$ cat src/rtl/addsub_accumulator.sv
// addsub_accumulator: command-driven accumulator controller that sits in front of an
// external ripple adder/subtractor. Single-cycle commands are CLR, LOAD, ADD, SUB and NEG.
// MUL is done by repeated addition through the same adder, so it takes several cycles.
module addsub_accumulator #(
  parameter int WIDTH = 4
) (
  input  logic             i_clk,
  input  logic             i_rst_n,
  input  logic             i_in_valid,
  output logic             o_in_ready,
  input  logic [2:0]       i_op,
  input  logic [WIDTH-1:0] i_operand,
  output logic [WIDTH-1:0] o_adder_a,
  output logic [WIDTH-1:0] o_adder_b,
  output logic             o_adder_sub,
  input  logic [WIDTH-1:0] i_adder_sum,
  input  logic             i_adder_cout,
  output logic [WIDTH-1:0] o_acc,
  output logic             o_carry,
  output logic             o_zero,
  output logic             o_ovf,
  output logic             o_done
);

  localparam logic [2:0] OP_CLR  = 3'd0;
  localparam logic [2:0] OP_LOAD = 3'd1;
  localparam logic [2:0] OP_ADD  = 3'd2;
  localparam logic [2:0] OP_SUB  = 3'd3;
  localparam logic [2:0] OP_MUL  = 3'd4;
  localparam logic [2:0] OP_NEG  = 3'd5;

  typedef enum logic {
    ST_IDLE,
    ST_MUL_RUN
  } state_t;

  state_t           r_state;
  state_t           w_state_next;

  logic [WIDTH-1:0] r_acc;
  logic             r_carry;
  logic             r_ovf;
  logic             r_done;
  logic [WIDTH-1:0] r_p;
  logic [WIDTH-1:0] r_m;
  logic [WIDTH-1:0] r_cnt;
  logic             r_sticky;

  logic             w_accept;
  logic             w_cnt_zero;
  logic [WIDTH-1:0] w_bx;
  logic             w_ovf;

  assign w_accept   = i_in_valid && o_in_ready;
  assign w_cnt_zero = (r_cnt == '0);

  // The adder sees B un-inverted; rebuild the effective second operand for the overflow rule.
  assign w_bx  = o_adder_b ^ {WIDTH{o_adder_sub}};
  assign w_ovf = (o_adder_a[WIDTH-1] == w_bx[WIDTH-1]) &&
                 (i_adder_sum[WIDTH-1] != o_adder_a[WIDTH-1]);

  assign o_acc   = r_acc;
  assign o_carry = r_carry;
  assign o_ovf   = r_ovf;
  assign o_done  = r_done;
  // Acc only changes at a completion, so deriving Zero from it is the same as recomputing there.
  assign o_zero  = (r_acc == '0);

  // State register.
  always_ff @(posedge i_clk or negedge i_rst_n) begin
    if (!i_rst_n) begin
      r_state <= ST_IDLE;
    end else begin
      r_state <= w_state_next;
    end
  end

  // Next-state logic, ready, and adder operand steering.
  always_comb begin
    w_state_next = r_state;
    o_in_ready   = 1'b0;
    o_adder_a    = r_acc;
    o_adder_b    = i_operand;
    o_adder_sub  = 1'b0;
    case (r_state)
      ST_IDLE: begin
        o_in_ready = 1'b1;
        if (i_op == OP_NEG) begin
          // Negate as 0 - Acc so the adder's borrow and overflow rules apply unchanged.
          o_adder_a   = '0;
          o_adder_b   = r_acc;
          o_adder_sub = 1'b1;
        end else begin
          o_adder_sub = (i_op == OP_SUB);
        end
        if (w_accept && (i_op == OP_MUL)) begin
          w_state_next = ST_MUL_RUN;
        end
      end
      ST_MUL_RUN: begin
        o_adder_a = r_p;
        o_adder_b = r_m;
        if (w_cnt_zero) begin
          w_state_next = ST_IDLE;
        end
      end
      default: begin
        w_state_next = ST_IDLE;
      end
    endcase
  end

  // Accumulator, flags, done pulse and multiply working registers.
  always_ff @(posedge i_clk or negedge i_rst_n) begin
    if (!i_rst_n) begin
      r_acc    <= '0;
      r_carry  <= 1'b0;
      r_ovf    <= 1'b0;
      r_done   <= 1'b0;
      r_p      <= '0;
      r_m      <= '0;
      r_cnt    <= '0;
      r_sticky <= 1'b0;
    end else begin
      r_done <= 1'b0;
      if (r_state == ST_IDLE) begin
        if (w_accept) begin
          // Everything except MUL completes on the accept edge, illegal codes included.
          r_done <= (i_op != OP_MUL);
          case (i_op)
            OP_CLR: begin
              r_acc   <= '0;
              r_carry <= 1'b0;
              r_ovf   <= 1'b0;
            end
            OP_LOAD: begin
              r_acc   <= i_operand;
              r_carry <= 1'b0;
              r_ovf   <= 1'b0;
            end
            OP_ADD, OP_SUB, OP_NEG: begin
              r_acc   <= i_adder_sum;
              r_carry <= i_adder_cout;
              r_ovf   <= w_ovf;
            end
            OP_MUL: begin
              r_m      <= r_acc;
              r_cnt    <= i_operand;
              r_p      <= '0;
              r_sticky <= 1'b0;
            end
            default: begin
              // Illegal op: state is left untouched, only Done pulses.
            end
          endcase
        end
      end else begin
        if (!w_cnt_zero) begin
          // One partial addition per cycle; any carry out means the product wrapped.
          r_p      <= i_adder_sum;
          r_sticky <= r_sticky | i_adder_cout;
          r_cnt    <= r_cnt - 1'b1;
        end else begin
          r_acc   <= r_p;
          r_carry <= r_sticky;
          r_ovf   <= r_sticky;
          r_done  <= 1'b1;
        end
      end
    end
  end

endmodule
$ cat config.mk
export PLATFORM = ihp-sg13g2
export DESIGN_NAME = addsub_accumulator
export DESIGN_NICKNAME = d
export VERILOG_FILES = /design/src/rtl/addsub_accumulator.sv
export SDC_FILE = /design/constraint.sdc
export NUM_CORES = 1
export LEC_CHECK = 0
export BUFFER_PORTS_ARGS = -buffer_cell sg13g2_buf_1
export CAP_MARGIN = 30
export CORE_MARGIN = 20
export CORE_UTILIZATION = 54
export DETAILED_ROUTE_END_ITERATION = 8
export PLACE_DENSITY = 0.87
export SKIP_LAST_GASP = 1
export SYNTH_ARGS = -nofsm -noshare
export SYNTH_HDL_FRONTEND = slang
export SYNTH_SLANG_ARGS = --single-unit
$ cat constraint.sdc
create_clock -name i_clk -period 1.5 [get_ports i_clk]
set_input_delay 0.15 -clock i_clk [delete_from_list [all_inputs] [get_ports i_clk]]
set_output_delay 0.15 -clock i_clk [all_outputs]
set_load 0.005 [all_outputs]
$ cat ihp-sg13g2_excerpts/config.mk
# Some lines of ihp-sg13g2/config.mk
# A value set with ?= is a default, which the design's own settings replace.
export DONT_USE_CELLS += \
sg13g2_lgcp_1 \
sg13g2_sighold \
sg13g2_slgcp_1 \
sg13g2_dfrbp_2
export CORE_MARGIN ?= 17.5
export PLACE_DENSITY ?= 0.65
export MIN_ROUTING_LAYER    ?= Metal2
export MAX_ROUTING_LAYER    ?= Metal5
$ cat ihp-sg13g2_excerpts/tech.lef
# Some lines of ihp-sg13g2/lef/sg13g2_tech.lef
LAYER Metal2
  TYPE ROUTING ;
  DIRECTION VERTICAL ;
  PITCH 0.48 ;
  WIDTH 0.20 ;
END Metal2
LAYER Metal3
  TYPE ROUTING ;
  DIRECTION HORIZONTAL ;
  PITCH 0.42 ;
  WIDTH 0.20 ;
END Metal3
LAYER Metal4
  TYPE ROUTING ;
  DIRECTION VERTICAL ;
  PITCH 0.48 ;
  WIDTH 0.20 ;
END Metal4
LAYER Metal5
  TYPE ROUTING ;
  DIRECTION HORIZONTAL ;
  PITCH 0.42 ;
  WIDTH 0.20 ;
END Metal5
# Some lines of ihp-sg13g2/lef/sg13g2_stdcell.lef
SITE CoreSite
  CLASS CORE ;
  SIZE 0.48 BY 3.78 ;
END CoreSite
$ cat ihp-sg13g2_excerpts/setRC.tcl
# Some lines of ihp-sg13g2/setRC.tcl
# kohm/um and pF/um, for estimates until the routed wires are extracted.
set_layer_rc -layer Metal2 -resistance 2.53519E-03 -capacitance 1.69121E-04
set_layer_rc -layer Metal3 -resistance 1.54329E-03 -capacitance 1.82832E-04
set_layer_rc -layer Metal4 -resistance 6.31424E-04 -capacitance 1.66454E-04
set_layer_rc -layer Metal5 -resistance 6.84051E-04 -capacitance 8.57431E-05
set_wire_rc -signal -resistance 2.07259E-03 -capacitance 1.73072E-04
set_wire_rc -clock -resistance 2.48603E-03 -capacitance 1.44812E-04
$ cat ihp-sg13g2_excerpts/cells.lib
/* Excerpt of the cell library that the flow read, with its values unchanged. It holds, for a
   selection of cell families, the type with the most total area after synthesis of run 1. It also
   covers part of the worst setup path after layout of run 1. Some of that path's arcs have their
   delay table, with only the index points near the path's slews and loads. Of an arc's conditions,
   only those that set its delay on the path are kept. Further tables are examples, with their first
   few index points only. Other cells, attributes and tables are omitted. */
/* ihp-sg13g2/lib/sg13g2_stdcell_typ_1p20V_25C.lib */
library (sg13g2_stdcell_typ_1p20V_25C) {
  delay_model : table_lookup;
  capacitive_load_unit (1,pf);
  leakage_power_unit : "1pW";
  time_unit : "1ns";
  voltage_unit : "1V";
  nom_temperature : 25;
  nom_voltage : 1.2;
  operating_conditions (sg13g2_stdcell_typ_1p20V_25C) {
    process : 1;
    temperature : 25;
    voltage : 1.2;
  }
  lu_table_template (TIMING_DELAY_7x7ds1) {
    variable_1 : input_net_transition;
    variable_2 : total_output_net_capacitance;
  }
  power_lut_template (passive_POWER_7x1ds1) {
    variable_1 : input_transition_time;
  }
  cell (sg13g2_a22oi_1) {
    area : 10.8486;
    cell_leakage_power : 138.865;
    pin (Y) {
      direction : "output";
      function : "!((A1*A2)+(B1*B2))";
      max_capacitance : 0.3;
    }
    pin (A1) {
      direction : "input";
      capacitance : 0.00310361;
    }
    pin (A2) {
      direction : "input";
      capacitance : 0.00309569;
    }
    pin (B1) {
      direction : "input";
      capacitance : 0.00303787;
    }
    pin (B2) {
      direction : "input";
      capacitance : 0.00301539;
    }
  }
  cell (sg13g2_buf_1) {
    area : 7.2576;
    pin (X) {
      direction : "output";
      function : "A";
      max_capacitance : 0.3;
      timing () {
        related_pin : "A";
        timing_sense : positive_unate;
        timing_type : combinational;
        cell_fall (TIMING_DELAY_7x7ds1) {
          index_1 ("0.0186, 0.0966, 0.174, 0.3294, 0.6408");
          index_2 ("0.001, 0.0234, 0.039, 0.0648");
          values ( \
            "0.0526983, 0.107891, 0.142774, 0.200168", \
            "0.0854813, 0.142136, 0.177085, 0.234525", \
            "0.105421, 0.163464, 0.198522, 0.256115", \
            "0.132725, 0.194589, 0.229552, 0.287209", \
            "0.16867, 0.237272, 0.27227, 0.32979" \
          );
        }
      }
    }
    pin (A) {
      direction : "input";
      capacitance : 0.00226339;
    }
  }
  cell (sg13g2_buf_8) {
    area : 23.5872;
    cell_leakage_power : 692.69;
    pin (X) {
      direction : "output";
      function : "A";
      max_capacitance : 2.4;
    }
    pin (A) {
      direction : "input";
      capacitance : 0.00856578;
    }
  }
  cell (sg13g2_dfrbpq_1) {
    area : 48.9888;
    cell_leakage_power : 510.516;
    pin (Q) {
      direction : "output";
      function : "IQ";
      max_capacitance : 0.3;
    }
    pin (CLK) {
      direction : "input";
      capacitance : 0.00276968;
      internal_power () {
        rise_power (passive_POWER_7x1ds1) {
          index_1 ("0.0186, 0.0966");
          values ( \
            "0.0110468, 0.0106605" \
          );
        }
      }
    }
    pin (D) {
      direction : "input";
      capacitance : 0.00141962;
    }
    pin (RESET_B) {
      direction : "input";
      capacitance : 0.00508666;
    }
    ff (IQ,IQN) {
      clear : "RESET_B'";
      clocked_on : "CLK";
      next_state : "D";
    }
  }
  cell (sg13g2_mux2_1) {
    area : 18.144;
    cell_leakage_power : 246.339;
    pin (X) {
      direction : "output";
      function : "(!S*A0)+(S*A1)";
      max_capacitance : 0.3;
      timing () {
        related_pin : "A1";
        timing_sense : positive_unate;
        timing_type : combinational;
        cell_fall (TIMING_DELAY_7x7ds1) {
          index_1 ("0.0186, 0.0966");
          index_2 ("0.001, 0.0234");
          values ( \
            "0.0969935, 0.171768", \
            "0.128675, 0.204437" \
          );
        }
      }
    }
    pin (A0) {
      direction : "input";
      capacitance : 0.00278055;
    }
    pin (A1) {
      direction : "input";
      capacitance : 0.00288461;
    }
    pin (S) {
      direction : "input";
      capacitance : 0.00505031;
    }
  }
  cell (sg13g2_nand2_1) {
    area : 7.2576;
    cell_leakage_power : 81.2456;
    pin (Y) {
      direction : "output";
      function : "!(A*B)";
      max_capacitance : 0.3;
      timing () {
        related_pin : "B";
        timing_sense : negative_unate;
        timing_type : combinational;
        cell_rise (TIMING_DELAY_7x7ds1) {
          index_1 ("0.0186, 0.0966");
          index_2 ("0.001, 0.0234");
          values ( \
            "0.0264791, 0.090237", \
            "0.0522366, 0.133473" \
          );
        }
      }
    }
    pin (A) {
      direction : "input";
      capacitance : 0.00288593;
    }
    pin (B) {
      direction : "input";
      capacitance : 0.00297812;
    }
  }
  cell (sg13g2_o21ai_1) {
    area : 9.072;
    pin (Y) {
      direction : "output";
      function : "!((A1+A2)*B1)";
      max_capacitance : 0.3;
      timing () {
        related_pin : "B1";
        timing_sense : negative_unate;
        timing_type : combinational;
        when : "(!A1 * A2)";
        cell_fall (TIMING_DELAY_7x7ds1) {
          index_1 ("0.0186, 0.0966");
          index_2 ("0.001, 0.0234, 0.039");
          values ( \
            "0.0305325, 0.125421, 0.189685", \
            "0.0513187, 0.164905, 0.230136" \
          );
        }
      }
    }
    pin (A1) {
      direction : "input";
      capacitance : 0.00337155;
    }
    pin (A2) {
      direction : "input";
      capacitance : 0.0033406;
    }
    pin (B1) {
      direction : "input";
      capacitance : 0.00320963;
    }
  }
}
# ---- Use of the excerpt's cells after synthesis of run 1
# cell n area_um2
set synth_cell_usage {}
lappend synth_cell_usage {dfrbpq_1 21 1028.8}
lappend synth_cell_usage {mux2_1 17 308.4}
lappend synth_cell_usage {a22oi_1 11 119.3}
lappend synth_cell_usage {buf_8 4 94.3}
lappend synth_cell_usage {nand2_1 13 94.3}
lappend synth_cell_usage {o21ai_1 10 90.7}
lappend synth_cell_usage {buf_1 1 7.3}
lappend synth_cell_usage {{other types (22)} 58 546.1}
lappend synth_cell_usage {total 135 2289.4}

# ---- Worst setup path after layout of run 1, arc by arc
# Extracted parasitics: loads include the wires, and delays are computed at the effective capacitance, not at the whole load.
dict set report layout_path_start {
  path_type {in2out}
  input_arrival_ns 0.1500
}
# cell arc edge_in_out wire_delay_in_ns input_transition_ns fanout load_cap_pF arc_delay_ns t_out_ns
set layout_path_arcs {}
lappend layout_path_arcs {buf_1 {A to X} {fall to fall} 0.0000 0.0001 8 0.0316 0.1178 0.2679}
lappend layout_path_arcs {nand3b_1 {A_N to Y} {fall to fall} 0.0003 0.1031 7 0.0436 0.3677 0.6359}
lappend layout_path_arcs {buf_1 {A to X} {fall to fall} 0.0004 0.3744 2 0.0083 0.1584 0.7948}
lappend layout_path_arcs {nand2_1 {B to Y} {fall to rise} 0.0000 0.0449 1 0.0046 0.0463 0.8412}
lappend layout_path_arcs {o21ai_1 {B1 to Y} {rise to fall} 0.0000 0.0394 1 0.0049 0.0535 0.8948}
lappend layout_path_arcs {mux2_1 {A1 to X} {fall to fall} 0.0001 0.0507 1 0.0035 0.1183 1.0132}
lappend layout_path_arcs {buf_1 {A to X} {fall to fall} 0.0000 0.0366 1 0.0078 0.0770 1.0901}
dict set report layout_capture {
  arrival_time_ns 1.0903
  required_ns 1.3500
  path_slack_ns 0.2597
}

==> run metrics, run 1 <==
Pre-Repair DR Iteration Count=4; Util after Layout=roughly 65%; DRT iter0 DRCs=90; syn_nets=150; grt total ovfl=0; area leader, netlist=dfrbpq_1; wire per inst=24.44 µm; TAP cells=0; Post-CTS Repair Setup Buffers=0; post-synth top area share=approximately 45%; Worst R2R Start=r_state; Tmin final=1.240 ns; Post-DRT Antenna Nets=0; vias per std cell=5.961; Reg2Reg Depth=6; area of the multi-input gates=around 1100 µm²; Skew-Pair Late Insertion Delay=around 0.20 ns; I/O pins=33; Synth-to-Final Area Change=11.49%; DIE HEIGHT=around 110 µm; worst slew pin tran=~0.37 ns; final number of setup-violating endpoints=0; CTS tree=done; Critical Path RT=1.35 ns; post-synth cell types=29; Metal3 Usage GRT=between 8 and 9%; worst-path fanout max=8; Inserted Clock Buffers=5; leak pwr=between 90 and 100 nW; Area contributors post-synth=dfrbpq_1 45%, mux2_1 13%, a22oi_1 5.2%; Final period util=82.68%; Layout Skew=0.009197 ns; register area share after synthesis=between 40 and 50%; Layout fillers=about 210; register area=roughly 1000 µm²; total track usage=under 10%; Critical path origin=i_op[1]; #FFs+latches synth=21; max-slew violations=0; worst hold-check path type=input port to flop; max-capacitance violation count=0; Setup CP Type=input port to primary output; unrepaired setup endpoints after global routing=no; # rows=16; total number of clock tree sinks=21; RR Endpoint=r_cnt[1]; Post-Synthesis Cell Area=2290 µm²; GR Util Metal2=about 17%; Post-synth top cells=21 x dfrbpq_1, 17 x mux2_1, 13 x inv_1, 13 x nand2_1, 11 x a22oi_1; worst hold endpoint=r_p[2]; initial core utilization=58.43%; max_slew headroom=~85%; Metal4 Track Usage GR=less than 1%; gpl congestion=between 0.4 and 0.5; die width=about 110 µm; Data arrival, critical path=1.09 ns; core region area=3919 µm²; Worst setup SP type=input port; Ant. Diodes=0; overall power=roughly 2.0 mW; CTS root buffer=buf_2; I/O Buffers=32; CTS Hold Bufs=0; status=complete, no violations; Die Area=between 10000 and 15000 µm²; Synth Area per Inst=16.96 µm²; busiest grt layer=Metal2; Clock Tree Buf Depth=2; antenna violations before repair=0; primary flip-flop cell chosen by synthesis mapping=dfrbpq_1; share of layout cells above drive strength 1=between 7 and 8%; hold path cells=3; count leader, synth=dfrbpq_1; Syn Inst Count=between 100 and 150; DR DRC count=0; synth warn=1; Setup crit end kind=primary output; setup TNS=0 ns; Fin. Hold Viols=0; maximum clock rate=roughly 810 MHz; Power Dens Cells=801.7 nW/µm²; vias in the first global route=about 1100; number of max-fanout violations in the final report=0; H-Tree Depth=2; Layout Nets=slightly below 200; vias post-DR=1073; hold wc startpoint=i_adder_sum[2]; placed cell area=2491 µm²; WL final=~4400 µm; largest net degree at the start of global routing=9; Clk pin slew, worst setup/hold paths=~0.070 ns; first-pass GRT wire length=slightly above 7000 µm; DP HPWL=about 3600 µm; post-CTS sizing=0; design area=2553 µm²; Worst IR Drop VDD=6.484 mV; reg-to-reg slack, setup=~0.35 ns
cell families after synthesis:
family,share of synthesized area [%]
DFF,44.94
xor gates and xnor gates,1.268
buffers and inverters,8.242
AOI/OAI and AO/OA,13.77
and+or+nand+nor,17.44
muxes,14.34
critical path, cell delays in order:
cell	delay (ns)
buf_1	0.12
nand3b_1	0.37
buf_1	0.16
nand2_1	0.05
o21ai_1	0.05
mux2_1	0.12
buf_1	0.08
registers in the layout (all words and copies together), names as in the netlist:
name	flops
r_m	4
o_carry	1
r_cnt	4
o_ovf	1
r_state	1
o_done	1
r_p	4
o_acc	4
r_sticky	1
metal layers:
layer | routed length, µm | share of wire, % | vias up
Metal5 | 0 | 0 | -
Metal4 | 89 | 2.0 | 0
Metal3 | 1675 | 38 | 24
Metal2 | 2635 | 60 | 479
Metal1 | - | - | 570
how the worst max path moves through the flow:
stage | end | slack, ns
global placement | o_adder_b[3] | 0.29
detailed placement | o_adder_b[3] | 0.27
floorplan | r_cnt[2] | 0.59
global route | o_adder_b[3] | 0.16
CTS | o_adder_b[3] | 0.26
finish | o_adder_b[3] | 0.26
report_power, final:
part	switching [mW]	internal [mW]
registers	0.126	1.08
logic	0.326	0.311
clock network	0.131	0.0729
cell usage in the layout (no fill, tap or decap), drive strengths merged, types with 3 or more instances in the layout:
| cell type | netlist | layout |
|---|---|---|
| nand2 | 13 | 13 |
| inv | 14 | 17 |
| a22oi | 11 | 11 |
| mux2 | 18 | 18 |
| nand3 | 3 | 3 |
| buf | 6 | 48 |
| a21oi | 6 | 6 |
| nor3 | 3 | 3 |
| dfrbpq | 21 | 21 |
| nor2 | 8 | 8 |
| nand3b | 3 | 3 |
| and2 | 5 | 5 |
| nand2b | 5 | 5 |
| o21ai | 10 | 10 |
cell type report:
cell class	count	area share [%]
Sequential cell	21	40.30
Clock inverter	3	0.6397
Timing Repair Buffer	43	12.22
Inverter	14	3.056
Multi-Input combinational cell	94	42.00
Clock buffer	5	1.777
per-stage QoR:
| stage | hold slack (ns) | std cells | setup WS, ns |
|---|---|---|---|
| 6_report | 0.1315 | 180 | 0.2597 |
| 5_1_grt | 0.1358 | 180 | 0.1590 |
| 4_1_cts | 0.1278 | 180 | 0.2614 |
| 3_5_place_dp | 0.2929 | 172 | 0.2703 |
| 3_3_place_gp | 0.2808 | 172 | 0.2889 |
| 2_1_floorplan | 0.2456 | 135 | 0.5898 |
No activity file was read; power rests on OpenSTA's default activity.
==> run 2, diff against run 1 <==
==> constraint.sdc (replaced) <==
create_clock -name i_clk -period 1.2 [get_ports i_clk]
set_input_delay 0.12 -clock i_clk [delete_from_list [all_inputs] [get_ports i_clk]]
set_output_delay 0.12 -clock i_clk [all_outputs]
set_load 0.005 [all_outputs]
==> run metrics, run 2 (synthesis results as in run 1) <==
first-pass GRT wire length=7192 µm (was 7120 µm); total track usage=6.084% (was 5.911%); H-Tree Depth=2 (unchanged); commonest non-fill, non-tap cell in the layout=buf_1 (unchanged); Post-DRT Antenna Nets=0 (unchanged); Worst IR Drop VDD=7.338 mV (was 6.484 mV); Worst setup SP type=flop (was input port); Skew-Pair Late Insertion Delay=0.20 ns (about the same); pre-CTS setup slack=0.1117 ns (was 0.2703 ns); final worst setup slack=0.06616 ns (was 0.2597 ns); wire per inst=24.70 µm (was 24.44 µm); worst-path fanout max=8 (unchanged); share of layout cells above drive strength 1=9.836% (was 7.222%); vias post-DR=1139 (was 1073); DIE HEIGHT=105.1 µm (unchanged); design area=2595 µm² (was 2553 µm²); die width=105.1 µm (unchanged); Clock Tree Buf Depth=2 (unchanged); I/O pins=33 (unchanged); vias in the first global route=1140 (was 1091); number of max-fanout violations in the final report=0 (unchanged); final number of setup-violating endpoints=0 (unchanged); Data arrival, critical path=1.01 ns (was 1.09 ns); Final period util=approximately 94%; Placed Cells=173 (was 172); CTS tree=done (unchanged); Critical Path RT=1.08 ns (was 1.35 ns); WL final=4521 µm (was 4400 µm); Metal4 WL=228 µm (was 89 µm); hold wc startpoint=i_adder_cout (was i_adder_sum[2]); Setup CP Type=flop to primary output (was input port to primary output); setup TNS=0 ns (unchanged); hold path cells=3 (unchanged); Ant. Diodes=0 (unchanged); Non-Filler Instances=183 (was 180); leak pwr=95.45 nW (was 96.02 nW); Fin. Hold Viols=0 (unchanged); max-capacitance violation count=0 (unchanged); placed cell area=2504 µm² (was 2491 µm²); DRT iter0 DRCs=141 (was 90); Reg2Reg Depth=7 (was 6); Worst R2R Start=r_state (unchanged); TAP cells=0 (unchanged); Power Dens Cells=1003 nW/µm² (was 801.7 nW/µm²); Setup crit end kind=primary output (unchanged); largest net degree at the start of global routing=9 (unchanged); DR DRC count=0 (unchanged); vias per std cell=6.224 (was 5.961); worst hold-check path type=input port to flop (unchanged); CTS Hold Bufs=0 (unchanged); maximum clock rate=882.0 MHz; max-slew violations=0 (unchanged); grt total ovfl=0 (unchanged); gpl congestion=0.4842 (was 0.4839); Synth-to-Final Area Change=13.31% (was 11.49%); Layout Skew=0.01023 ns (was 0.009197 ns); status=complete, no violations (unchanged); initial core utilization=58.43% (unchanged); Layout Nets=197 (was 194); Clk pin slew, worst setup/hold paths=0.07 ns (about the same); max_slew headroom=90.87% (was 85.07%); worst slew pin tran=0.2288 ns (was 0.3744 ns); wl on Metal2=2600 µm (was 2635 µm); CTS root buffer=buf_2 (unchanged); Pre-Repair DR Iteration Count=4 (unchanged); DP HPWL=3684 µm (was 3557 µm); Die Area=11050 µm² (unchanged); Tmin final=between 1 and 1.5 ns; antenna violations before repair=0 (unchanged); Inserted Clock Buffers=5 (unchanged); Critical path origin=r_state (was i_op[1]); I/O Buffers=32 (unchanged); Metal3 WL post-DR=1693 µm (was 1675 µm); core region area=3919 µm² (unchanged); most frequent cells in the layout=42 x buf_1, 20 x dfrbpq_1, 17 x mux2_1, 16 x inv_1, 13 x nand2_1 (was 43 x buf_1, 21 x dfrbpq_1, 17 x mux2_1, 16 x inv_1, 13 x nand2_1); total number of clock tree sinks=21 (unchanged); unrepaired setup endpoints after global routing=no (unchanged); # rows=16 (unchanged)
[run 2: cell types whose count changed in the layout (fill, tap and decap cells not counted), sizes merged]
cell  delta
buf      +3
[run 2: what timing repair did]
action                     4_1_cts  5_1_grt
setup buffers                    0        2
setup endpoints to repair        1        3
gates resized for setup          1        3
[run 2: area by class of cell]
cell class              instances  area (µm²)
repair buffers                 46       352.0
clock inverters                 3       16.33
fillers                       197        1325
flip-flops and latches         21        1031
inverters                      14       78.02
clock buffers                   5       45.36
multi-input cells              94        1072
[run 2: path summary, 6_finish.rpt]
path / end / slack, ns
setup / recovery: o_adder_a[1] / 0.07
hold / removal: o_carry / 0.1
setup reg to reg: o_ovf / 0.12
hold reg to reg: o_carry / 0.31
max in group asynchronous: o_done / 0.68
min in group asynchronous: r_cnt[0] / 0.21
[run 2: critical path, stage by stage (launching register included)]
cell and delay [ns]:
dfrbpq_2 0.21, buf_4 0.11, inv_2 0.04, buf_4 0.10, and2_1 0.10, a22oi_1 0.11, inv_1 0.06, buf_1 0.08
[run 2: metal layers]
| metal | part of all wire (%) | GRT usage [%] |
|---|---|---|
| Metal4 | 5.0 | 0 |
| Metal2 | 58 | 17.24 |
| Metal5 | 0 | 0 |
| Metal3 | 37 | 8.333 |
[run 2: metrics by stage]
step	utilization [%]	power, mW	hold WS, ns
2_1_floorplan	-	2.045	0.2156
3_3_place_gp	63.89	2.312	0.2783
3_5_place_dp	63.89	2.358	0.2873
4_1_cts	65.51	2.594	0.09762
5_1_grt	66.20	2.760	0.1021
6_report	66.20	2.602	0.09603
[run 2: power breakdown]
part           internal [mW]  switching, mW
registers               1.35          0.151
logic                  0.416          0.438
clock network         0.0907          0.151
